This design was run with modified .lib files in place of the original ASAP7 PDK's. Gate delays, capacitances and power were changed (see the excerpt below), so these are not the results of the original ASAP7. The PDK's .lef, .gds and wire RC files are unchanged.

File: src/rtl/cfg_write_arbiter_if.sv
// Bundle of requester, regmap-write and status signals around cfg_write_arbiter.
// The master modport is the arbiter's view; slave is the environment's view.
interface cfg_write_arbiter_if #(
    parameter int N_REQ    = 3,
    parameter int ERRCNT_W = 16
);
    logic [N_REQ-1:0]    req_valid;
    logic [8*N_REQ-1:0]  req_addr;
    logic [32*N_REQ-1:0] req_data;
    logic [32*N_REQ-1:0] req_keep;
    logic [N_REQ-1:0]    req_ready;
    logic [N_REQ-1:0]    rsp_done;
    logic [1:0]          rsp_err;
    logic                rsp_timeout;
    logic                wr_cmd;
    logic [7:0]          wr_addr;
    logic [31:0]         wr_data;
    logic [31:0]         wr_keep;
    logic                wr_valid;
    logic                wr_ready;
    logic [1:0]          wr_err;
    logic                busy;
    logic [2:0]          grant_idx;
    logic [ERRCNT_W-1:0] err_count;

    modport master (
        input  req_valid, req_addr, req_data, req_keep, wr_valid, wr_ready, wr_err,
        output req_ready, rsp_done, rsp_err, rsp_timeout, wr_cmd, wr_addr, wr_data,
               wr_keep, busy, grant_idx, err_count
    );

    modport slave (
        output req_valid, req_addr, req_data, req_keep, wr_valid, wr_ready, wr_err,
        input  req_ready, rsp_done, rsp_err, rsp_timeout, wr_cmd, wr_addr, wr_data,
               wr_keep, busy, grant_idx, err_count
    );
endinterface

File: src/rtl/cfg_write_arbiter.sv
// Round-robin arbiter sharing the config_reg_map write port among N_REQ requesters,
// one write in flight, with per-write completion status and a saturating failure count.
module cfg_write_arbiter #(
    parameter int N_REQ          = 3,
    parameter int TIMEOUT_CYCLES = 64,
    parameter int ERRCNT_W       = 16
) (
    input  logic                 clk_i,
    input  logic                 rst_n_i,
    cfg_write_arbiter_if.master  bus
);
    localparam int IW = 3;
    localparam int TW = $clog2(TIMEOUT_CYCLES + 1);

    typedef enum logic [1:0] {S_IDLE, S_ISSUE, S_WAIT, S_RESP} state_e;

    state_e              state_q, state_d;
    logic [IW-1:0]       last_grant_q, last_grant_d;
    logic [IW-1:0]       grant_q, grant_d;
    logic [7:0]          addr_q, addr_d;
    logic [31:0]         data_q, data_d;
    logic [31:0]         keep_q, keep_d;
    logic [TW-1:0]       timer_q, timer_d;
    logic [1:0]          err_q, err_d;
    logic                tmo_q, tmo_d;
    logic [ERRCNT_W-1:0] cnt_q, cnt_d;

    logic [IW-1:0]       pick;
    logic                any_valid;
    logic [N_REQ-1:0]    req_ready_c;

    // The rst_n_i name is inherited, but the reset is asserted high.
    // NOTE: state registers use non-blocking assignments so every flop samples
    // the pre-edge values, independent of process evaluation order.
    always_ff @(posedge clk_i or posedge rst_n_i) begin
        if (rst_n_i) begin
            state_q      <= S_IDLE;
            last_grant_q <= IW'(N_REQ - 1);
            grant_q      <= '0;
            addr_q       <= '0;
            data_q       <= '0;
            keep_q       <= '0;
            timer_q      <= '0;
            err_q        <= '0;
            tmo_q        <= 1'b0;
            cnt_q        <= '0;
        end else begin
            state_q      <= state_d;
            last_grant_q <= last_grant_d;
            grant_q      <= grant_d;
            addr_q       <= addr_d;
            data_q       <= data_d;
            keep_q       <= keep_d;
            timer_q      <= timer_d;
            err_q        <= err_d;
            tmo_q        <= tmo_d;
            cnt_q        <= cnt_d;
        end
    end

    // Scan distances N_REQ..1 so the closest valid requester after last_grant wins.
    always_comb begin
        pick      = last_grant_q;
        any_valid = 1'b0;
        for (int k = N_REQ; k >= 1; k--) begin
            for (int i = 0; i < N_REQ; i++) begin
                if (bus.req_valid[i] && (i == (int'(last_grant_q) + k) % N_REQ)) begin
                    pick      = IW'(i);
                    any_valid = 1'b1;
                end
            end
        end
    end

    // NOTE: every variable gets a default before the case so no path can infer a latch.
    always_comb begin
        state_d      = state_q;
        last_grant_d = last_grant_q;
        grant_d      = grant_q;
        addr_d       = addr_q;
        data_d       = data_q;
        keep_d       = keep_q;
        timer_d      = timer_q;
        err_d        = err_q;
        tmo_d        = tmo_q;
        cnt_d        = cnt_q;
        req_ready_c  = '0;

        case (state_q)
            S_IDLE: begin
                if (bus.wr_ready && any_valid) begin
                    for (int i = 0; i < N_REQ; i++) begin
                        if (pick == IW'(i)) begin
                            req_ready_c[i] = 1'b1;
                            addr_d         = bus.req_addr[8*i +: 8];
                            data_d         = bus.req_data[32*i +: 32];
                            keep_d         = bus.req_keep[32*i +: 32];
                        end
                    end
                    grant_d = pick;
                    err_d   = 2'b00;
                    tmo_d   = 1'b0;
                    state_d = S_ISSUE;
                end
            end
            S_ISSUE: begin
                timer_d = '0;
                state_d = S_WAIT;
            end
            S_WAIT: begin
                timer_d = timer_q + TW'(1);
                if (bus.wr_err != 2'b00) begin
                    err_d   = bus.wr_err;
                    state_d = S_RESP;
                end else if (bus.wr_valid) begin
                    state_d = S_RESP;
                end else if (timer_q == TW'(TIMEOUT_CYCLES - 1)) begin
                    tmo_d   = 1'b1;
                    state_d = S_RESP;
                end
            end
            S_RESP: begin
                last_grant_d = grant_q;
                if ((err_q != 2'b00 || tmo_q) && cnt_q != '1) begin
                    cnt_d = cnt_q + ERRCNT_W'(1);
                end
                state_d = S_IDLE;
            end
            default: state_d = S_IDLE;
        endcase
    end

    // req_ready is combinational, so it is gated directly by reset to be 0 while reset is held.
    always_comb begin
        bus.req_ready = rst_n_i ? '0 : req_ready_c;
        bus.rsp_done  = '0;
        for (int i = 0; i < N_REQ; i++) begin
            bus.rsp_done[i] = (state_q == S_RESP) && (grant_q == IW'(i));
        end
        bus.rsp_err     = (state_q == S_RESP) ? err_q : 2'b00;
        bus.rsp_timeout = (state_q == S_RESP) && tmo_q;
        bus.wr_cmd      = (state_q == S_ISSUE);
        bus.wr_addr     = addr_q;
        bus.wr_data     = data_q;
        bus.wr_keep     = keep_q;
        bus.busy        = (state_q != S_IDLE);
        bus.grant_idx   = grant_q;
        bus.err_count   = cnt_q;
    end
endmodule

File: src/flat_wrapper.sv
// flat-port wrapper written by rule: the top's interface ports become plain ports
module cfg_write_arbiter_flat 
#(
    parameter int N_REQ          = 3,
    parameter int TIMEOUT_CYCLES = 64,
    parameter int ERRCNT_W       = 16
)
  (clk_i, rst_n_i, bus_req_valid, bus_req_addr, bus_req_data, bus_req_keep, bus_wr_valid, bus_wr_ready, bus_wr_err, bus_req_ready, bus_rsp_done, bus_rsp_err, bus_rsp_timeout, bus_wr_cmd, bus_wr_addr, bus_wr_data, bus_wr_keep, bus_busy, bus_grant_idx, bus_err_count);
  cfg_write_arbiter_if #(.N_REQ(N_REQ), .ERRCNT_W(ERRCNT_W)) bus_i ();
  input  logic clk_i;
  input  logic rst_n_i;
  input wire logic [$bits(bus_i.req_valid)-1:0] bus_req_valid;
  input wire logic [$bits(bus_i.req_addr)-1:0] bus_req_addr;
  input wire logic [$bits(bus_i.req_data)-1:0] bus_req_data;
  input wire logic [$bits(bus_i.req_keep)-1:0] bus_req_keep;
  input wire logic [$bits(bus_i.wr_valid)-1:0] bus_wr_valid;
  input wire logic [$bits(bus_i.wr_ready)-1:0] bus_wr_ready;
  input wire logic [$bits(bus_i.wr_err)-1:0] bus_wr_err;
  output wire logic [$bits(bus_i.req_ready)-1:0] bus_req_ready;
  output wire logic [$bits(bus_i.rsp_done)-1:0] bus_rsp_done;
  output wire logic [$bits(bus_i.rsp_err)-1:0] bus_rsp_err;
  output wire logic [$bits(bus_i.rsp_timeout)-1:0] bus_rsp_timeout;
  output wire logic [$bits(bus_i.wr_cmd)-1:0] bus_wr_cmd;
  output wire logic [$bits(bus_i.wr_addr)-1:0] bus_wr_addr;
  output wire logic [$bits(bus_i.wr_data)-1:0] bus_wr_data;
  output wire logic [$bits(bus_i.wr_keep)-1:0] bus_wr_keep;
  output wire logic [$bits(bus_i.busy)-1:0] bus_busy;
  output wire logic [$bits(bus_i.grant_idx)-1:0] bus_grant_idx;
  output wire logic [$bits(bus_i.err_count)-1:0] bus_err_count;
  assign bus_i.req_valid = bus_req_valid;
  assign bus_i.req_addr = bus_req_addr;
  assign bus_i.req_data = bus_req_data;
  assign bus_i.req_keep = bus_req_keep;
  assign bus_i.wr_valid = bus_wr_valid;
  assign bus_i.wr_ready = bus_wr_ready;
  assign bus_i.wr_err = bus_wr_err;
  assign bus_req_ready = bus_i.req_ready;
  assign bus_rsp_done = bus_i.rsp_done;
  assign bus_rsp_err = bus_i.rsp_err;
  assign bus_rsp_timeout = bus_i.rsp_timeout;
  assign bus_wr_cmd = bus_i.wr_cmd;
  assign bus_wr_addr = bus_i.wr_addr;
  assign bus_wr_data = bus_i.wr_data;
  assign bus_wr_keep = bus_i.wr_keep;
  assign bus_busy = bus_i.busy;
  assign bus_grant_idx = bus_i.grant_idx;
  assign bus_err_count = bus_i.err_count;
  cfg_write_arbiter #(.N_REQ(N_REQ), .TIMEOUT_CYCLES(TIMEOUT_CYCLES), .ERRCNT_W(ERRCNT_W)) u_core (.clk_i(clk_i), .rst_n_i(rst_n_i), .bus(bus_i));
endmodule
File: config.mk
export PLATFORM = asap7
export DESIGN_NAME = cfg_write_arbiter_flat
export DESIGN_NICKNAME = d
export VERILOG_FILES = /design/src/rtl/cfg_write_arbiter_if.sv /design/src/rtl/cfg_write_arbiter.sv /design/src/flat_wrapper.sv
export SDC_FILE = /design/constraint.sdc
export NUM_CORES = 1
export LEC_CHECK = 0
export ABC_CLOCK_PERIOD_IN_PS = 610
export BUFFER_PORTS_ARGS = -buffer_cell BUFx4_ASAP7_75t_R
export CAP_MARGIN = 40
export CORE_MARGIN = 1
export CORE_UTILIZATION = 25
export CORNER = TC
export CTS_BUF_LIST = BUFx16f_ASAP7_75t_R
export DETAILED_ROUTE_END_ITERATION = 8
export PLACE_DENSITY = 0.52
export SLEW_MARGIN = 20
export SYNTH_ARGS = -nofsm -noshare
export SYNTH_HDL_FRONTEND = slang
export SYNTH_SLANG_ARGS = --single-unit
export TC_NLDM_LIB_FILES = /design/modified/asap7sc7p5t_AO_RVT_TT_nldm_211120.lib /design/modified/asap7sc7p5t_INVBUF_RVT_TT_nldm_220122.lib /design/modified/asap7sc7p5t_OA_RVT_TT_nldm_211120.lib /design/modified/asap7sc7p5t_SIMPLE_RVT_TT_nldm_211120.lib /design/modified/asap7sc7p5t_SEQ_RVT_TT_nldm_220123.lib
File: constraint.sdc
# times in ps, capacitances in fF
create_clock -name clk_i -period 610 [get_ports clk_i]
set_input_delay 0 -clock clk_i [delete_from_list [all_inputs] [get_ports clk_i]]
set_output_delay 0 -clock clk_i [all_outputs]
set_load 2 [all_outputs]
File: asap7_excerpts/config.mk
# Some lines of asap7/config.mk
# The design's config.mk overrides what is set with ?=.
export DONT_USE_CELLS          = *x1p*_ASAP7* *xp*_ASAP7*
export DONT_USE_CELLS          += SDF* ICG*
export MIN_ROUTING_LAYER       ?= M2
export MIN_CLK_ROUTING_LAYER   ?= M4
export MAX_ROUTING_LAYER       ?= M7
File: asap7_excerpts/tech.lef
# Some lines of asap7/lef/asap7_tech_1x_201209.lef
LAYER M1
  TYPE ROUTING ;
  DIRECTION VERTICAL ;
  PITCH 0.036 ;
  WIDTH 0.018 ;
END M1
LAYER M2
  TYPE ROUTING ;
  DIRECTION HORIZONTAL ;
  WIDTH 0.018 ;
  PITCH 0.045 0.036 ;
END M2
LAYER M3
  TYPE ROUTING ;
  DIRECTION VERTICAL ;
  PITCH 0.036 ;
  WIDTH 0.018 ;
END M3
LAYER M4
  TYPE ROUTING ;
  DIRECTION HORIZONTAL ;
  PITCH 0.048 ;
  WIDTH 0.024 ;
END M4
LAYER M5
  TYPE ROUTING ;
  DIRECTION VERTICAL ;
  PITCH 0.048 ;
  WIDTH 0.024 ;
END M5
LAYER M6
  TYPE ROUTING ;
  DIRECTION HORIZONTAL ;
  PITCH 0.064 ;
  WIDTH 0.032 ;
END M6
LAYER M7
  TYPE ROUTING ;
  DIRECTION VERTICAL ;
  PITCH 0.064 ;
  WIDTH 0.032 ;
  TYPE ROUTING ;
  DIRECTION VERTICAL ;
END M7
# Some lines of asap7/lef/asap7sc7p5t_28_R_1x_220121a.lef
SITE asap7sc7p5t
  CLASS CORE ;
  SIZE 0.054 BY 0.270 ;
END asap7sc7p5t
File: asap7_excerpts/setRC.tcl
# Some lines of asap7/setRC.tcl
# Resistance in kohm and capacitance in fF, per um of wire. Final timing uses extracted values instead.
set_layer_rc -layer M2 -resistance 4.62311E-02 -capacitance 1.84542E-01
set_layer_rc -layer M3 -resistance 3.63251E-02 -capacitance 1.53955E-01
set_layer_rc -layer M4 -resistance 2.03083E-02 -capacitance 1.89434E-01
set_layer_rc -layer M5 -resistance 1.93005E-02 -capacitance 1.71593E-01
set_layer_rc -layer M6 -resistance 1.18619E-02 -capacitance 1.76146E-01
set_layer_rc -layer M7 -resistance 1.25311E-02 -capacitance 1.47030E-01
set_wire_rc -signal -resistance 3.23151E-02 -capacitance 1.73323E-01
set_wire_rc -clock -resistance 5.13971E-02 -capacitance 1.44549E-01
File: asap7_excerpts/modified/cells.lib
/* modified .lib (not the original values) */
/* An excerpt, not the whole library; the values are the modified ones that the flow read. It holds,
   for a selection of cell families, the type with the most instances after synthesis (run 1). Some
   cells of the worst setup path after synthesis (run 1) are included. Delay tables are given for
   some arcs of that path, cut to the rows and columns near its slews and loads. Further tables are
   examples, with their first few index points only. All files have the units and conditions of the
   first. Everything else is left out. */
/* /design/modified/asap7sc7p5t_AO_RVT_TT_nldm_211120.lib (modified) */
library (asap7sc7p5t_AO_RVT_TT_nldm_211120) {
  delay_model : table_lookup;
  capacitive_load_unit (1,ff);
  leakage_power_unit : "1pW";
  time_unit : "1ps";
  voltage_unit : "1V";
  input_threshold_pct_fall : 50;
  input_threshold_pct_rise : 50;
  nom_voltage : 0.7;
  output_threshold_pct_fall : 50;
  output_threshold_pct_rise : 50;
  slew_lower_threshold_pct_fall : 10;
  slew_lower_threshold_pct_rise : 10;
  slew_upper_threshold_pct_fall : 90;
  slew_upper_threshold_pct_rise : 90;
  lu_table_template (delay_template_7x7_x1) {
    variable_1 : input_net_transition;
    variable_2 : total_output_net_capacitance;
  }
  power_lut_template (power_template_7x7_x1) {
    variable_1 : input_transition_time;
    variable_2 : total_output_net_capacitance;
  }
  cell (AO32x1_ASAP7_75t_R) {
    area : 0.11664;
    leakage_power () {
      value : 89.211;
    }
    pin (Y) {
      direction : output;
      function : "(A1 * A2 * A3) + (B1 * B2)";
      timing () {
        related_pin : "A1";
        timing_sense : positive_unate;
        timing_type : combinational;
        cell_rise (delay_template_7x7_x1) {
          index_1 ("5, 10");
          index_2 ("0.72, 1.44, 2.88");
          values ( \
            "24.1365, 28.1396, 35.1534", \
            "25.5471, 29.6087, 36.6199" \
          );
        }
      }
      internal_power () {
        related_pin : "B2";
        when : "(!A1 * !A2 * !A3 * B1)";
        rise_power (power_template_7x7_x1) {
          index_1 ("5, 10, 20");
          index_2 ("0.72, 1.44, 2.88");
          values ( \
            "0.1541, 0.159689, 0.165447", \
            "0.150314, 0.155838, 0.161742", \
            "0.144504, 0.14863, 0.152994" \
          );
        }
      }
    }
    pin (A1) {
      direction : input;
      capacitance : 0.482303;
    }
    pin (A2) {
      direction : input;
      capacitance : 0.400197;
    }
    pin (A3) {
      direction : input;
      capacitance : 0.446714;
    }
    pin (B1) {
      direction : input;
      capacitance : 0.425329;
    }
    pin (B2) {
      direction : input;
      capacitance : 0.385088;
    }
  }
}
/* /design/modified/asap7sc7p5t_INVBUF_RVT_TT_nldm_220122.lib (modified) */
library (asap7sc7p5t_INVBUF_RVT_TT_nldm_211120) {
  lu_table_template (delay_template_7x7_x1) {
    variable_1 : input_net_transition;
    variable_2 : total_output_net_capacitance;
  }
  cell (BUFx2_ASAP7_75t_R) {
    area : 0.0729;
    leakage_power () {
      value : 68.213;
    }
    pin (Y) {
      direction : output;
      function : "A";
      timing () {
        related_pin : "A";
        timing_sense : positive_unate;
        timing_type : combinational;
        cell_rise (delay_template_7x7_x1) {
          index_1 ("5, 10");
          index_2 ("1.44, 2.88, 5.76");
          values ( \
            "14.0541, 16.8057, 21.764", \
            "15.5293, 18.2231, 23.2723" \
          );
        }
      }
    }
    pin (A) {
      direction : input;
      capacitance : 0.379338;
    }
  }
  cell (INVx1_ASAP7_75t_R) {
    area : 0.04374;
    leakage_power () {
      value : 27.6258;
    }
    pin (Y) {
      direction : output;
      function : "!A";
      timing () {
        related_pin : "A";
        timing_sense : negative_unate;
        timing_type : combinational;
        cell_rise (delay_template_7x7_x1) {
          index_1 ("5, 10");
          index_2 ("23.04, 46.08");
          values ( \
            "114.102, 223.009", \
            "116.129, 225.031" \
          );
        }
      }
    }
    pin (A) {
      direction : input;
      capacitance : 0.495942;
    }
  }
}
/* /design/modified/asap7sc7p5t_OA_RVT_TT_nldm_211120.lib (modified) */
library (asap7sc7p5t_OA_RVT_TT_nldm_211120) {
  lu_table_template (delay_template_7x7_x1) {
    variable_1 : input_net_transition;
    variable_2 : total_output_net_capacitance;
  }
  power_lut_template (power_template_7x7_x1) {
    variable_1 : input_transition_time;
    variable_2 : total_output_net_capacitance;
  }
  cell (OA211x2_ASAP7_75t_R) {
    area : 0.11664;
    leakage_power () {
      value : 125.172;
    }
    pin (Y) {
      direction : output;
      function : "(A1 * B * C) + (A2 * B * C)";
      timing () {
        related_pin : "A1";
        timing_sense : positive_unate;
        timing_type : combinational;
        cell_rise (delay_template_7x7_x1) {
          index_1 ("5, 10, 20");
          index_2 ("1.44, 2.88, 5.76");
          values ( \
            "17.1925, 19.9286, 24.4968", \
            "18.1133, 20.8528, 25.4156", \
            "20.136, 22.8656, 27.4149" \
          );
        }
      }
      internal_power () {
        related_pin : "C";
        when : "(!A1 * A2 * B)";
        rise_power (power_template_7x7_x1) {
          index_1 ("5, 10");
          index_2 ("1.44, 2.88");
          values ( \
            "0.326587, 0.337315", \
            "0.323167, 0.334136" \
          );
        }
      }
    }
    pin (A1) {
      direction : input;
      capacitance : 0.385593;
    }
    pin (A2) {
      direction : input;
      capacitance : 0.408357;
    }
    pin (B) {
      direction : input;
      capacitance : 0.311111;
    }
    pin (C) {
      direction : input;
      capacitance : 0.319519;
    }
  }
}
/* /design/modified/asap7sc7p5t_SIMPLE_RVT_TT_nldm_211120.lib (modified) */
library (asap7sc7p5t_SIMPLE_RVT_TT_nldm_211120) {
  lu_table_template (delay_template_7x7_x1) {
    variable_1 : input_net_transition;
    variable_2 : total_output_net_capacitance;
  }
  cell (AND3x1_ASAP7_75t_R) {
    area : 0.08748;
    leakage_power () {
      value : 71.5396;
    }
    pin (Y) {
      direction : output;
      function : "(A * B * C)";
      timing () {
        related_pin : "A";
        timing_sense : positive_unate;
        timing_type : combinational;
        cell_rise (delay_template_7x7_x1) {
          index_1 ("160, 320");
          index_2 ("0.72, 1.44");
          values ( \
            "33.7162, 36.5793", \
            "42.8829, 46.0318" \
          );
        }
      }
      timing () {
        related_pin : "C";
        timing_sense : positive_unate;
        timing_type : combinational;
        cell_rise (delay_template_7x7_x1) {
          index_1 ("10, 20, 40");
          index_2 ("0.72, 1.44, 2.88");
          values ( \
            "17.4848, 20.1792, 24.8312", \
            "18.7458, 21.4332, 26.0739", \
            "20.8351, 23.5885, 28.299" \
          );
        }
      }
    }
    pin (A) {
      direction : input;
      capacitance : 0.489497;
    }
    pin (B) {
      direction : input;
      capacitance : 0.459002;
    }
    pin (C) {
      direction : input;
      capacitance : 0.458401;
    }
  }
  cell (NAND2x1_ASAP7_75t_R) {
    area : 0.08748;
    leakage_power () {
      value : 50.1795;
    }
    pin (Y) {
      direction : output;
      function : "(!A) + (!B)";
      timing () {
        related_pin : "A";
        timing_sense : negative_unate;
        timing_type : combinational;
        cell_rise (delay_template_7x7_x1) {
          index_1 ("5, 10, 20");
          index_2 ("0.72, 1.44, 2.88");
          values ( \
            "9.85825, 12.6742, 18.1667", \
            "11.4879, 14.3963, 19.8704", \
            "14.9632, 17.8168, 23.3587" \
          );
        }
      }
    }
    pin (A) {
      direction : input;
      capacitance : 0.772343;
    }
    pin (B) {
      direction : input;
      capacitance : 0.772458;
    }
  }
  cell (NOR2x1_ASAP7_75t_R) {
    area : 0.08748;
    leakage_power () {
      value : 37.7489;
    }
    pin (Y) {
      direction : output;
      function : "(!A * !B)";
      timing () {
        related_pin : "A";
        timing_sense : negative_unate;
        timing_type : combinational;
        cell_rise (delay_template_7x7_x1) {
          index_1 ("5, 10, 20");
          index_2 ("0.72, 1.44");
          values ( \
            "9.11622, 11.872", \
            "10.5931, 13.3707", \
            "12.938, 16.0287" \
          );
        }
      }
    }
    pin (A) {
      direction : input;
      capacitance : 0.871183;
    }
    pin (B) {
      direction : input;
      capacitance : 0.884947;
    }
  }
  cell (OR3x1_ASAP7_75t_R) {
    area : 0.08748;
    leakage_power () {
      value : 62.2355;
    }
    pin (Y) {
      direction : output;
      function : "(A) + (B) + (C)";
      timing () {
        related_pin : "A";
        timing_sense : positive_unate;
        timing_type : combinational;
        cell_rise (delay_template_7x7_x1) {
          index_1 ("5, 10");
          index_2 ("0.72, 1.44, 2.88");
          values ( \
            "12.1073, 14.8921, 20.1844", \
            "13.6322, 16.4118, 21.7124" \
          );
        }
      }
    }
    pin (A) {
      direction : input;
      capacitance : 0.425886;
    }
    pin (B) {
      direction : input;
      capacitance : 0.398205;
    }
    pin (C) {
      direction : input;
      capacitance : 0.398411;
    }
  }
  cell (TIEHIx1_ASAP7_75t_R) {
    area : 0.04374;
    leakage_power () {
      value : 0.403343;
    }
    pin (H) {
      direction : output;
      function : "1";
    }
  }
  cell (XNOR2x2_ASAP7_75t_R) {
    area : 0.16038;
    leakage_power () {
      value : 115.903;
    }
    pin (Y) {
      direction : output;
      function : "(A * B) + (!A * !B)";
      timing () {
        related_pin : "A";
        timing_sense : positive_unate;
        timing_type : combinational;
        when : "B";
        cell_rise (delay_template_7x7_x1) {
          index_1 ("5, 10, 20");
          index_2 ("1.44, 2.88, 5.76");
          values ( \
            "17.8753, 20.892, 26.0726", \
            "18.8178, 21.8341, 27.0158", \
            "20.6529, 23.6592, 28.8216" \
          );
        }
      }
    }
    pin (A) {
      direction : input;
      capacitance : 0.992108;
    }
    pin (B) {
      direction : input;
      capacitance : 0.959155;
    }
  }
}
/* /design/modified/asap7sc7p5t_SEQ_RVT_TT_nldm_220123.lib (modified) */
library (asap7sc7p5t_SEQ_RVT_TT_nldm_220123) {
  lu_table_template (delay_template_7x7) {
    variable_1 : input_net_transition;
    variable_2 : total_output_net_capacitance;
  }
  power_lut_template (passive_power_template_7x1) {
    variable_1 : input_transition_time;
  }
  cell (DFFASRHQNx1_ASAP7_75t_R) {
    area : 0.37908;
    leakage_power () {
      value : 176.019;
    }
    pin (QN) {
      direction : output;
      function : "IQN";
      timing () {
        related_pin : "CLK";
        timing_sense : non_unate;
        timing_type : rising_edge;
        cell_rise (delay_template_7x7) {
          index_1 ("5, 10");
          index_2 ("0.72, 1.44");
          values ( \
            "59.4918, 65.5082", \
            "61.4924, 67.5069" \
          );
        }
      }
    }
    pin (CLK) {
      direction : input;
      capacitance : 0.425867;
      internal_power () {
        when : "(!D * !RESETN * !SETN * !QN)";
        rise_power (passive_power_template_7x1) {
          index_1 ("5, 10, 20");
          values ( \
            "0.317747, 0.314289, 0.308481" \
          );
        }
      }
    }
    pin (D) {
      direction : input;
      capacitance : 0.516745;
    }
    pin (RESETN) {
      direction : input;
      capacitance : 0.680607;
    }
    pin (SETN) {
      direction : input;
      capacitance : 0.993094;
    }
    ff (IQN,IQNN) {
      clear : "!SETN";
      clocked_on : "CLK";
      next_state : "!D";
      preset : "!RESETN";
    }
  }
}
(results with the modified .lib)
The excerpt's cells in the synthesized netlist (run 1) --
Instances and area:
- OA211x2 | count 147, area of all instances 17.146 µm²
- INVx1 | count 108, area of all instances 4.724 µm²
- DFFASRHQNx1 | count 106, area of all instances 40.182 µm²
- BUFx2 | count 89, area of all instances 6.488 µm²
- AND3x1 | count 87, area of all instances 7.611 µm²
- OR3x1 | count 86, area of all instances 7.523 µm²
- AO32x1 | count 76, area of all instances 8.865 µm²
- XNOR2x2 | count 11, area of all instances 1.764 µm²
- NAND2x1 | count 11, area of all instances 0.962 µm²
- NOR2x1 | count 10, area of all instances 0.875 µm²
- TIEHIx1 | count 1, area of all instances 0.044 µm²
- types not in the excerpt (19) | count 231, area of all instances 27.673 µm²
- total | count 963, area of all instances 123.857 µm²

Slew, load and delay along the worst setup path after synthesis (run 1) --
No wires, ideal clock.
Launch: kind input to output, input arrival 0.0 ps
Arcs:
- INVx1 | timing arc A to Y, transitions fall to rise, input transition 0.0 ps, fanout 107, load 72.94 fF, cell delay 348.0 ps, arrival at the output 348.0 ps
- AND3x1 | timing arc A to Y, transitions rise to rise, input transition 763.3 ps, fanout 2, load 0.91 fF, cell delay 69.3 ps, arrival at the output 417.3 ps
- AND3x1 | timing arc C to Y, transitions rise to rise, input transition 20.9 ps, fanout 2, load 0.90 fF, cell delay 19.5 ps, arrival at the output 436.8 ps
- AND3x1 | timing arc C to Y, transitions rise to rise, input transition 10.3 ps, fanout 1, load 2.00 fF, cell delay 22.0 ps, arrival at the output 458.8 ps
End of the path: data arrival time 458.8 ps, data required time 610.0 ps, slack 151.2 ps

(results with the modified .lib)
==> run summary, run 1 <==
Pin count of the biggest net entering global routing: 81. Derived from the worst setup path, the maximum achievable clock frequency is 2.59 GHz. For this block, the via count after detailed routing is 11400. Once the clock tree was built, the setup fixing pass inserted 0 buffers. The die outline height was 24.3 um.

The worst register-to-register path has a setup slack of 223 ps. In this run the mean area of a mapped cell was 0.129 um^2. Clock-pin slew was measured on the worst setup and hold paths at 15 ps. The logs give 0 ps for the sum of negative setup slack and 2 for the buffer depth of the longest clock path.

Buffers inserted to repair hold after CTS numbered 10. The total buffers and inverters traversed by the critical path is 1. In this run the tightest slew margin relative to its limit is 23.6%. The hold violation count in the final report came out at 0. The maximum clock skew at final layout was 4.36 ps; the max-capacitance violation count was 0.

In this run the horizontal extent of the chip is 24.3 um. The start point of the critical path is u_core.last_grant_q[2]. Synthesis handed over a netlist of 963 instances. TritonCTS built the clock tree. Ratio of final minimum period to clock period: 63.4%. Power spread over the standard cell area amounts to 10100 mW/mm^2. The global-route wire length before repair was 6350 um.

The slowest stage of the critical path is the DFFASRHQNx1_ASAP7_75t_R cell. In this run, the clock network consumes 14.1% of the power. The most common cell after layout, fill and taps aside was BUFx4_ASAP7_75t_R. Leakage power total: 76.2 nW.

The maximum fanout encountered on the critical timing path is 51. The clock period could shrink to 387 ps. STA puts the critical path data required time at 627 ps.

The clock reaches the later pin of the worst-skew pair after 40 ps. Setup violations remaining at the end of the flow were counted as 0. The wire-length estimate of the detail-placed layout is 2900 um.

TritonCTS created 9 clock buffers. In this run, the number of DRC markers left after iteration 0 of detailed routing was 371. The tools report the arrival time at the worst endpoint as 404 ps. The tools report the startpoint of the worst-slack reg-to-reg timing path as u_core.last_grant_q[2]. After detailed routing, the average wire length per cell comes to 3.11 um.

Global routing used 8.85% of the available tracks across all layers. The final number of max-transition violations was 0; the post-synthesis to final-layout area growth was 25.6%. The core footprint was 491 um^2; the number of warnings issued by yosys was 1. Gates resized during post-CTS repair numbered 0. STA classifies the critical path endpoint as a flip-flop.

Total power for the finished layout comes to 0.00157 W. The initial utilization of the core area, before any placement, comes to 25.2%. In this run the clock root is driven by a BUFx16f_ASAP7_75t_R. The tools report the count of standard-cell rows as 82. The number of H-tree levels was 3.

IR analysis of the VDD net gives a maximum drop of 2.55 mV. The number of antenna diodes in the final layout is 0. Before antenna repair, the detailed router went through 4 iterations. The number of input and output port buffers inserted was 326. On the critical path the largest part of the delay comes from simple AND/OR/NAND/NOR gates.

In the layout the commonest cells are 326 x BUFx4_ASAP7_75t_R, 147 x OA211x2_ASAP7_75t_R, 107 x INVx1_ASAP7_75t_R, 106 x DFFASRHQNx1_ASAP7_75t_R, 106 x TIEHIx1_ASAP7_75t_R. The post-synthesis cell area came out at 124 um^2. The startpoint identified for the worst hold timing path is bus_req_keep[81]. Counting flops and latches in the post-synthesis netlist gives 106. Counting every sink on the clock net gives 106. After global routing, the most crowded layer is M2.

For the sequential share of power, the log shows 27.3%. The combinational share of power is 58.6%, and the final wirelength is 4420 um. For this run, design rule violations remaining after detail routing come to 0. Net switching is 32.0% of the power.

The commonest register cell after synthesis is DFFASRHQNx1_ASAP7_75t_R. In this design, the stage delay of the slowest critical-path cell is 100 ps. The worst hold path terminates at u_core.bus.wr_keep[17].

The run gives 0.000502 W as the power spent charging and discharging nets. In the global route stage, M4 resource usage came out at 3.58%. Cell internal power was estimated by the tool at 0.00107 W. The instance count along the most critical hold path works out to 3. For the pin with the worst max-slew slack, the measured transition is 245 ps.

In the final layout, the share of cells above drive strength 1 is 44.5%. At the end of the flow, the number of nets in the layout was 1479. I/O pin count: 327. Setup repair after global routing left no endpoint under its margin. For this run, global-route usage on M3 was measured as 16.5%. For the global-route M2 utilization, the log shows 20.3%.

The setup path with the least slack is of type reg2reg. The total overflow left after global routing is 0. The worst register-to-register path ends at u_core.bus.wr_addr[4].

Once detail routing completed, the nets flagged for antenna violations numbered 0. In this run the biggest area consumer among cell types represents 32.4% of the synthesized area. Traced cell by cell, the critical path runs through NOR2x1 -> AO211x2 -> AO21x1 -> NAND2x1 -> BUFx6f -> OR4x1 -> OA211x2. The length in cells of the worst reg-to-reg path came out at 7. After synthesis, the netlist uses 30 different library cells. The sequential fraction of the synthesis area came out at 32.4%. Routability congestion estimate from global placement: 0.551. Critical path startpoint category: a flip-flop. Dividing the detail-routed via count by the number of cells gives 8.00.

The share of flip-flops with an asynchronous set or reset after synthesis is 100%. The tools report the number of global-route vias before repair as 10300. The flow ran to the end, and the final reports show no timing, DRC or antenna violations. The total die area came out at 588 um^2.

The biggest area contributor in the post-synthesis netlist is DFFASRHQNx1_ASAP7_75t_R. After synthesis, the cell types taking the most area are DFFASRHQNx1_ASAP7_75t_R 32%, OA211x2_ASAP7_75t_R 14%, BUFx6f_ASAP7_75t_R 10%. Worst min-delay path class: in2reg.
## flip-flops by register name, summed over array words and instances, names as in the netlist
| name | cells |
|---|---|
| u_core.err_q | 2 |
| u_core.timer_q | 7 |
| u_core.tmo_q | 1 |
| u_core.bus.err_count | 16 |
| u_core.bus.wr_data | 32 |
| u_core.bus.grant_idx | 3 |
| u_core.bus.wr_addr | 8 |
| u_core.state_q | 2 |
| u_core.last_grant_q | 3 |
| u_core.bus.wr_keep | 32 |
## synthesized netlist by cell type, drive strengths merged (11+ instances only)
| library cell | number |
|---|---|
| BUF | 180 |
| OA211 | 147 |
| INV | 109 |
| DFFASRHQN | 106 |
| AND3 | 87 |
| OR3 | 87 |
| OR4 | 81 |
| AO32 | 76 |
| AND2 | 11 |
| NAND2 | 11 |
| OAI21 | 11 |
| XNOR2 | 11 |
## through the flow
step | hold slack (ps) | utilization [%] | worst slack [ps] | std cells | cell area (um^2)
global placement | 9.67 | 30.1 | 230 | 1389 | 148
floorplan | 5.70 | - | 144 | 1068 | 128
finish | 3.58 | 31.7 | 223 | 1423 | 156
global route | 0.362 | 31.7 | 206 | 1423 | 156
CTS | 0.0351 | 31.4 | 225 | 1418 | 154
detailed placement | 9.49 | 30.3 | 228 | 1392 | 149
## power by group through the flow
stage	sequential [W]	combinational [W]	clock, W
global route	0.000433	0.000958	0.000231
CTS	0.000428	0.000912	0.000226
finish	0.000428	0.000919	0.000221
global placement	0.000432	0.000900	0
detailed placement	0.000432	0.000907	0
floorplan	0.000418	0.000920	0
## how the worst max path moves through the flow
stage | endpoint | slack (ps) | cells after the start
floorplan | u_core.last_grant_q[1] | 144 | 1
global placement | u_core.bus.wr_keep[1] | 230 | 7
detailed placement | u_core.bus.wr_keep[1] | 228 | 7
CTS | u_core.bus.wr_keep[1] | 225 | 7
global route | u_core.bus.wr_addr[4] | 206 | 7
finish | u_core.bus.wr_addr[4] | 223 | 7
## layer usage
metal,part of all wire (%),wire length [um]
M7,0,0
M4,12,517
M6,0,0
M3,44,1960
M2,38,1700
M5,5.6,246
## final cells by class
cell class	instances	area, um^2
well taps	164	4.78
flip-flops and latches	106	40.2
clock inverters	6	1.72
multi-input cells	567	59.1
inverters	109	4.81
repair buffers	355	37.1
tie cells	106	4.64
clock buffers	10	3.21
fillers	2375	336
## worst reg2reg max path: stages, from the launching register on
cell and delay [ps]:
DFFASRHQNx1_ASAP7_75t_R 100, NOR2x1_ASAP7_75t_R 33, AO211x2_ASAP7_75t_R 32, AO21x1_ASAP7_75t_R 26
NAND2x1_ASAP7_75t_R 74, BUFx6f_ASAP7_75t_R 48, OR4x1_ASAP7_75t_R 33, OA211x2_ASAP7_75t_R 17
## logic make-up (layout without fill, tap and decap cells)
kind of cell              Yosys count  in the layout  share of synthesized area, %
and+or+nand+nor                   296            296                          21.9
buffers and inverters             289            480                          19.8
AOI/OAI and AO/OA                 260            260                          24.4
DFF                               106            106                          32.4
xor gates and xnor gates           11             11                          1.42
other                               1            106                        0.0353
Note: power is estimated with default switching activity, not from simulation.
==> run 2: changes to the inputs <==
Settings changed: ABC_CLOCK_PERIOD_IN_PS 610 to 330, PLACE_DENSITY 0.52 to 0.53.
Clock period 610 ps to 330 ps, I/O delays scaled along.
(results with the modified .lib)
==> run summary, run 2 (synthesis results as in run 1) <==
The count of nets after finishing came out at 1497 (+1.2%). The total track usage was 8.76% (-0.094 points). The initial core utilization was 25.2% (unchanged). TritonCTS built the clock tree.

The final wirelength was 4380 um (-1.1%); the maximum fanout encountered on the critical timing path was 72 (+41%). The category of the critical setup timing path was reg2reg. The starting DRC count in detailed routing is 315 (-15%).

The cell count along the critical path was 5 (-2); the shortest clock period the worst path allows after layout was 334 ps (-52.3 ps). The final number of max-transition violations was 0 (unchanged); the ratio of final minimum period to clock period was 101% (+38 points). The instance count along the most critical hold path was 3 (unchanged).

The run finished, with violations left. The max-capacitance violation count was 0 (unchanged). The standard cell with the maximum stage delay on the critical path is DFFASRHQNx1_ASAP7_75t_R. The leftover overflow at the end of global routing was 0 (unchanged); the share of final-layout standard cells stronger than drive strength 1 was 45.1% (+0.66 points). The total buffers and inverters traversed by the critical path is 1 (unchanged).

The detailed placer's ending HPWL was 2960 um (+2.3%). The TritonCTS buffer count is 9 (unchanged), and the global-route wire length before repair is 6330 um (-0.32%). From synthesis to final layout, the design area changed by 25.3%. For the sum of negative setup slack, the log shows -10.1 ps (-10.1 ps). For the pin count of the biggest net entering global routing, the log shows 107 (+32%).

For the total die area, the log shows 588 um^2 (unchanged). Via total after detailed routing: 11600 (+2.2%). The delay contributed by the slowest stage of the critical path was 73 ps (-27 ps); the number of routed nets with antenna violations was 0 (unchanged). The slew at the pin closest to its max-slew limit works out to 245 ps (+0.649 ps). The number of input and output port buffers inserted was 326 (unchanged). The tools report the worst slack at placement as 18.8 ps (-210 ps). Setup repair after global routing left no endpoint under its margin. The logs give 0 (unchanged) for the total DRC errors in the routed layout and 2 (unchanged) for the buffer depth of the longest clock path. The worst setup path is captured at a flip-flop.

The hold violation count in the final report is 0 (unchanged). The tools report the number of global-route vias before repair as 10400 (+1.3%). The number of placed cells counting well taps was 1411 (+1.4%); the antenna cell count was 0 (unchanged). For the arrival time at the worst endpoint, the log shows 366 ps (-38 ps).

The tools report the number of clock sinks as 106 (unchanged). The cell family contributing the most delay on the critical path is compound AO/OA/AOI/OAI gates. The latest clock arrival within the worst-skew pair was 40 ps (about the same).

The CTS clock-pin slew for the worst setup and hold paths is 15 ps (about the same). The run gives 3.28 ps (-1.07 ps) as the maximum clock skew at final layout. The routability congestion estimate from global placement was 0.559 (+1.5%). The tools report the count of standard-cell rows as 82 (unchanged). The I/O pin count is 327 (unchanged), and the average wire length per cell after detail routing is 3.04 um (-2.2%). The setup slack of the critical path after layout is -4.42 ps (-228 ps), and the final-layout fill cell count is 2373 (-0.084%).

The required time at the endpoint of the critical path came out at 361 ps (-266 ps). The fmax was 2.99 GHz (+16%); the die outline height was 24.3 um (unchanged). Leaving out fill and tap cells, the most frequent cells in the layout are 326 x BUFx4_ASAP7_75t_R, 147 x OA211x2_ASAP7_75t_R, 108 x INVx1_ASAP7_75t_R, 106 x DFFASRHQNx1_ASAP7_75t_R, 106 x TIEHIx1_ASAP7_75t_R. The final hold slack came out at 2.40 ps (-1.18 ps). The library cell used most frequently in the layout, excluding fill and tap cells, is BUFx4_ASAP7_75t_R.

The die outline width was 24.3 um (unchanged). The routed via count divided by cell count was 8.07 (+0.97%). The tools report the leakage power total as 76.3 nW (+0.17%). Number of standard cells in the final layout excluding fillers: 1440 (+1.2%). For the number of setup violations in the final report, the log shows 3 (+3). The power per standard cell area is 18600 mW/mm^2 (+84%). The overall power is 0.00288 W (+84%). Worst min-delay path class: in2reg.

The signal on the critical path passes through OR2x2 -> BUFx6f -> AO32x1 -> OR4x1 -> OA211x2. The tools report the critical path startpoint category as a flip-flop. The root buffer cell was BUFx16f_ASAP7_75t_R. The first-pass iteration count of the detailed router came out at 4 (unchanged).

Tightest slew margin relative to the limit: 23.4% (-0.20 points). The checks that failed: negative setup slack. The length in cells of the worst reg-to-reg path is 5 (-2), and the core footprint is 491 um^2 (unchanged). For the worst supply voltage drop on vdd, the log shows 3.62 mV (+42%). For the number of H-tree levels, the log shows 3 (unchanged).
==> run 2: cell types whose count changed in the layout (fill, tap and decap cells not counted), sizes merged <==
cell,before,now
BUF,365,382
INV,110,115
CKINVDC,5,0
==> run 2: what timing repair did <==
item | CTS | global route
hold buffers | 10 | 2
resized for setup | 0 | 0
endpoints found under the setup margin | 0 | 40
endpoints found under the hold margin | 6 | 22
setup buffers | 0 | 2
==> run 2: area by class of cell <==
type,instances,area [um^2],area share [%]
Timing Repair Buffer,373,38.3,24.7
Inverter,109,4.81,3.10
Sequential cell,106,40.2,25.9
Clock inverter,6,0.481,0.310
Tap cell,164,4.78,3.08
Clock buffer,9,2.89,1.86
Tie cell,106,4.64,2.99
Multi-Input combinational cell,567,59.1,38.1
==> run 2: power breakdown <==
group	internal (W)	leakage (nW)	switching, W
Sequential	0.000716	11.5	0.0000593
Clock	0.000204	2.59	0.000150
Combinational	0.00104	62.2	0.000711
==> run 2: final timing paths <==
check / to / slack [ps] / startpoint
setup reg to reg: u_core.bus.wr_keep[3] / -4 / u_core.last_grant_q[2]
hold reg to reg: u_core.bus.err_count[15] / 61 / u_core.bus.err_count[15]
min in group asynchronous: u_core.bus.wr_data[12] / 4 / rst_n_i
hold / removal: u_core.bus.wr_keep[16] / 2 / bus_req_keep[80]
max in group asynchronous: u_core.last_grant_q[1] / 218 / rst_n_i
setup / recovery: u_core.bus.wr_keep[3] / -4 / u_core.last_grant_q[2]
==> run 2: metrics by stage <==
step / utilization (%) / instance area, um^2
final: 31.6 / 155
after global routing: 31.6 / 155
after CTS: 31.5 / 155
after detailed placement: 30.7 / 151
after global placement: 30.6 / 150
after floorplan: - / 128
==> run 2: routing by layer <==
metal / global-route usage, % / wire length [um] / vias up
M2: 20.3 / 1690 / 6393
M3: 16.0 / 1940 / 1025
M4: 4.03 / 522 / 186
M7: 0 / 0 / -
M6: 0 / 0 / 0
M1: - / - / 4021
M5: 2.88 / 222 / 2
==> run 2: worst register-to-register path: cells and delay by family, from the launching register on <==
kind | cells | stage delay, ps
DFF | 1 | 73
AOI/OAI and AO/OA | 2 | 169
buffers and inverters | 1 | 19
and+or+nand+nor | 2 | 66
==> run 3: changes to the inputs <==
Settings changed: CORE_MARGIN 1 to 1.5.
(results with the modified .lib)
==> run summary, run 3 (synthesis results as in run 1) <==
The run gives 81 (-1.2%) as the count of standard-cell rows. The run gives 106 (unchanged) as the number of clock sinks. The count of nets after finishing was 1493 (-0.27%). TritonCTS built the clock tree. The run gives 0 ps (+10.1 ps) as the sum of negative setup slack. The root buffer cell is BUFx16f_ASAP7_75t_R. The switching share of total power came out at 31.9% (-0.036 points).

Setup repair after global routing left no endpoint under its margin. The shortest clock period the worst path allows after layout is 313 ps (-21.2 ps). The flow ran to the end, and the final reports show no timing, DRC or antenna violations. The required time at the endpoint of the critical path is 362 ps (about the same).

The internal power consumption was 0.00199 W (+1.4%); the post-synthesis to final-layout area growth was 26.1%. The number of input and output port buffers inserted is 326 (unchanged). The path with the worst hold slack has its endpoint at u_core.bus.wr_keep[3]. The number of setup violations in the final report is 0 (-3). The number of H-tree levels was 3 (unchanged); the instance count along the most critical hold path was 3 (unchanged). Final core area utilization: 32.2% (+0.58 points). Leaving out fill and tap cells, the most frequent cell in the layout is BUFx4_ASAP7_75t_R. The arrival time at the worst endpoint came out at 345 ps (-21 ps). The I/O pin count was 327 (unchanged); the routed via count divided by cell count was 8.08 (about the same). The final wirelength was 4600 um (+5.2%); the length in cells of the worst reg-to-reg path was 8 (+3).

The CTS clock-pin slew for the worst setup and hold paths works out to 14 ps (about the same). The category of the critical setup timing path was reg2reg. The tools report the starting DRC count in detailed routing as 329 (+4.4%).

The initial core utilization is 25.5% (+0.31 points), and the register-to-register path setup slack is 17 ps (+21 ps). The final number of max-transition violations came out at 0 (unchanged). The ratio of final minimum period to clock period is 94.9% (-6.4 points). The share of final-layout standard cells stronger than drive strength 1 was 45.2% (about the same). Combinational share of power: 60.1% (-0.8 points). The die outline height is 25.3 um (+4.1%), and the tightest slew margin relative to the limit is 36.1% (+13 points). For the leakage power total, the log shows 76.8 nW (+0.60%). The final-layout fill cell count is 2374 (+0.042%). The antenna cell count was 0 (unchanged).

The total die area was 638 um^2 (+8.4%). The number of global-route vias before repair came out at 10300 (-1.2%). The power spent charging and discharging nets is 0.000931 W (+1.2%), and the first-pass iteration count of the detailed router is 4 (unchanged). The worst setup path is launched from a flip-flop. Routability congestion estimate from global placement: 0.561 (+0.32%).

The via total after detailed routing was 11600 (-0.32%); the TritonCTS buffer count was 9 (unchanged). The length of routed M4 wiring is 593 um (+14%). The run gives 8.32% (-0.44 points) as the total track usage. The buffer depth of the longest clock path is 2 (unchanged), and the leftover overflow at the end of global routing is 0 (unchanged). For the worst supply voltage drop on vdd, the log shows 3.72 mV (+2.6%). The run gives 0 (unchanged) as the total DRC errors in the routed layout. The worst hold path begins at bus_req_keep[67].

For the M3 wire length, the log shows 2010 um (+3.7%). The endpoint identified for the worst register-to-register timing path is u_core.bus.wr_data[11]. Startpoint of the worst-slack reg-to-reg timing path: u_core.last_grant_q[0].

The library cells used most frequently in the layout, excluding fill and tap cells, are 326 x BUFx4_ASAP7_75t_R, 147 x OA211x2_ASAP7_75t_R, 106 x INVx1_ASAP7_75t_R, 106 x DFFASRHQNx1_ASAP7_75t_R, 106 x TIEHIx1_ASAP7_75t_R. Post-route M2 wirelength: 1700 um (+0.53%). The average wire length per cell after detail routing is 3.21 um (+5.6%). The detailed placer's ending HPWL was 3160 um (+6.6%); the fmax was 3.19 GHz (+6.8%). The sequential share of power was 26.4% (-0.5 points); the die outline width was 25.3 um (+4.1%). The maximum fanout encountered on the critical timing path was 18 (-75%). The run gives 485 um^2 (-1.2%) as the core footprint.

The slew at the pin closest to its max-slew limit was 204 ps (-40.8 ps). The highest metal layer used by the detailed router is M5. Hold violation count in the final report: 0 (unchanged). Max-capacitance violation count: 0 (unchanged). For the number of routed nets with antenna violations, the log shows 0 (unchanged). The power per standard cell area was 18700 mW/mm^2 (+0.77%). The min-delay analysis places its worst path in the category in2reg.

The tools report the pin count of the biggest net entering global routing as 107 (unchanged). Clock network power share: 13.5% (+1.2 points). Latest clock arrival within the worst-skew pair: 40 ps (about the same). The tools report the global-route wire length before repair as 6550 um (+3.4%). STA classifies the critical path endpoint as a flip-flop. The maximum clock skew at final layout came out at 3.78 ps (+0.497 ps).
run 3: cell count changes in the layout (fill, tap and decap cells not counted), sizes merged:
| cell | previous run | this run |
|---|---|---|
| INV | 115 | 112 |
| BUF | 382 | 379 |
| CKINVDC | 0 | 3 |
run 3: worst max-delay path by stage:
| stage | startpoint | end | slack, ps | depth (start not counted) |
|---|---|---|---|---|
| 2_1_floorplan | u_core.state_q[0] | u_core.bus.err_count[10] | 53 | 8 |
| 3_3_place_gp | u_core.last_grant_q[0] | u_core.bus.wr_data[11] | 25 | 7 |
| 3_5_place_dp | u_core.last_grant_q[0] | u_core.bus.wr_data[11] | 23 | 7 |
| 4_1_cts | u_core.last_grant_q[0] | u_core.bus.wr_data[11] | 19 | 7 |
| 5_1_grt | u_core.last_grant_q[0] | u_core.bus.wr_data[11] | 8 | 8 |
| 6_report | u_core.last_grant_q[0] | u_core.bus.wr_data[11] | 17 | 8 |
run 3: layout make-up:
type / count / area [um^2] / area share [%]
repair buffers: 369 / 38.2 / 24.4
well taps: 162 / 4.72 / 3.03
clock buffers: 10 / 3.21 / 2.05
tie cells: 106 / 4.64 / 2.97
multi-input cells: 567 / 59.1 / 37.9
inverters: 109 / 4.83 / 3.09
flip-flops and latches: 106 / 40.2 / 25.7
clock inverters: 6 / 1.27 / 0.812
run 3: per-layer routing:
metal / vias to the layer above / track usage, %
M1: 4014 / -
M2: 6348 / 18.4
M3: 1015 / 15.1
M4: 213 / 4.32
M5: 0 / 3.35
M6: 0 / 0
M7: - / 0
run 3: per-stage QoR:
step | setup slack, ps | instances | total power, W | hold slack [ps] | area, um^2
global placement | 25.1 | 1406 | 0.00252 | 26.5 | 150
floorplan | 53.5 | 1068 | 0.00247 | 5.70 | 128
finish | 16.7 | 1435 | 0.00292 | 2.42 | 156
CTS | 18.8 | 1430 | 0.00294 | 0.0458 | 155
detailed placement | 23.2 | 1407 | 0.00253 | 26.8 | 150
global route | 7.74 | 1435 | 0.00303 | 0.605 | 156
run 3: worst max-delay path: stages (launching register included):
cell and delay (ps):
DFFASRHQNx1_ASAP7_75t_R 88, BUFx3_ASAP7_75t_R 26, AND2x2_ASAP7_75t_R 15, AO211x2_ASAP7_75t_R 26
AO21x1_ASAP7_75t_R 26, OA21x2_ASAP7_75t_R 29, BUFx3_ASAP7_75t_R 32, OR3x1_ASAP7_75t_R 32
OA211x2_ASAP7_75t_R 25
run 3: timing repair:
item | CTS | global route
setup buffers | 0 | 3
hold buffers | 7 | 1
resized for setup | 0 | 4
endpoints found under the setup margin | 0 | 38
hold endpoints to repair | 3 | 12
run 3: power by group through the flow:
stage                     sequential [W]  clock [W]  combinational (W)
after floorplan                 0.000772          0            0.00170
after global placement          0.000781          0            0.00174
after detailed placement        0.000782          0            0.00175
after CTS                       0.000775   0.000402            0.00176
after global routing            0.000782   0.000415            0.00183
final                           0.000773   0.000395            0.00176
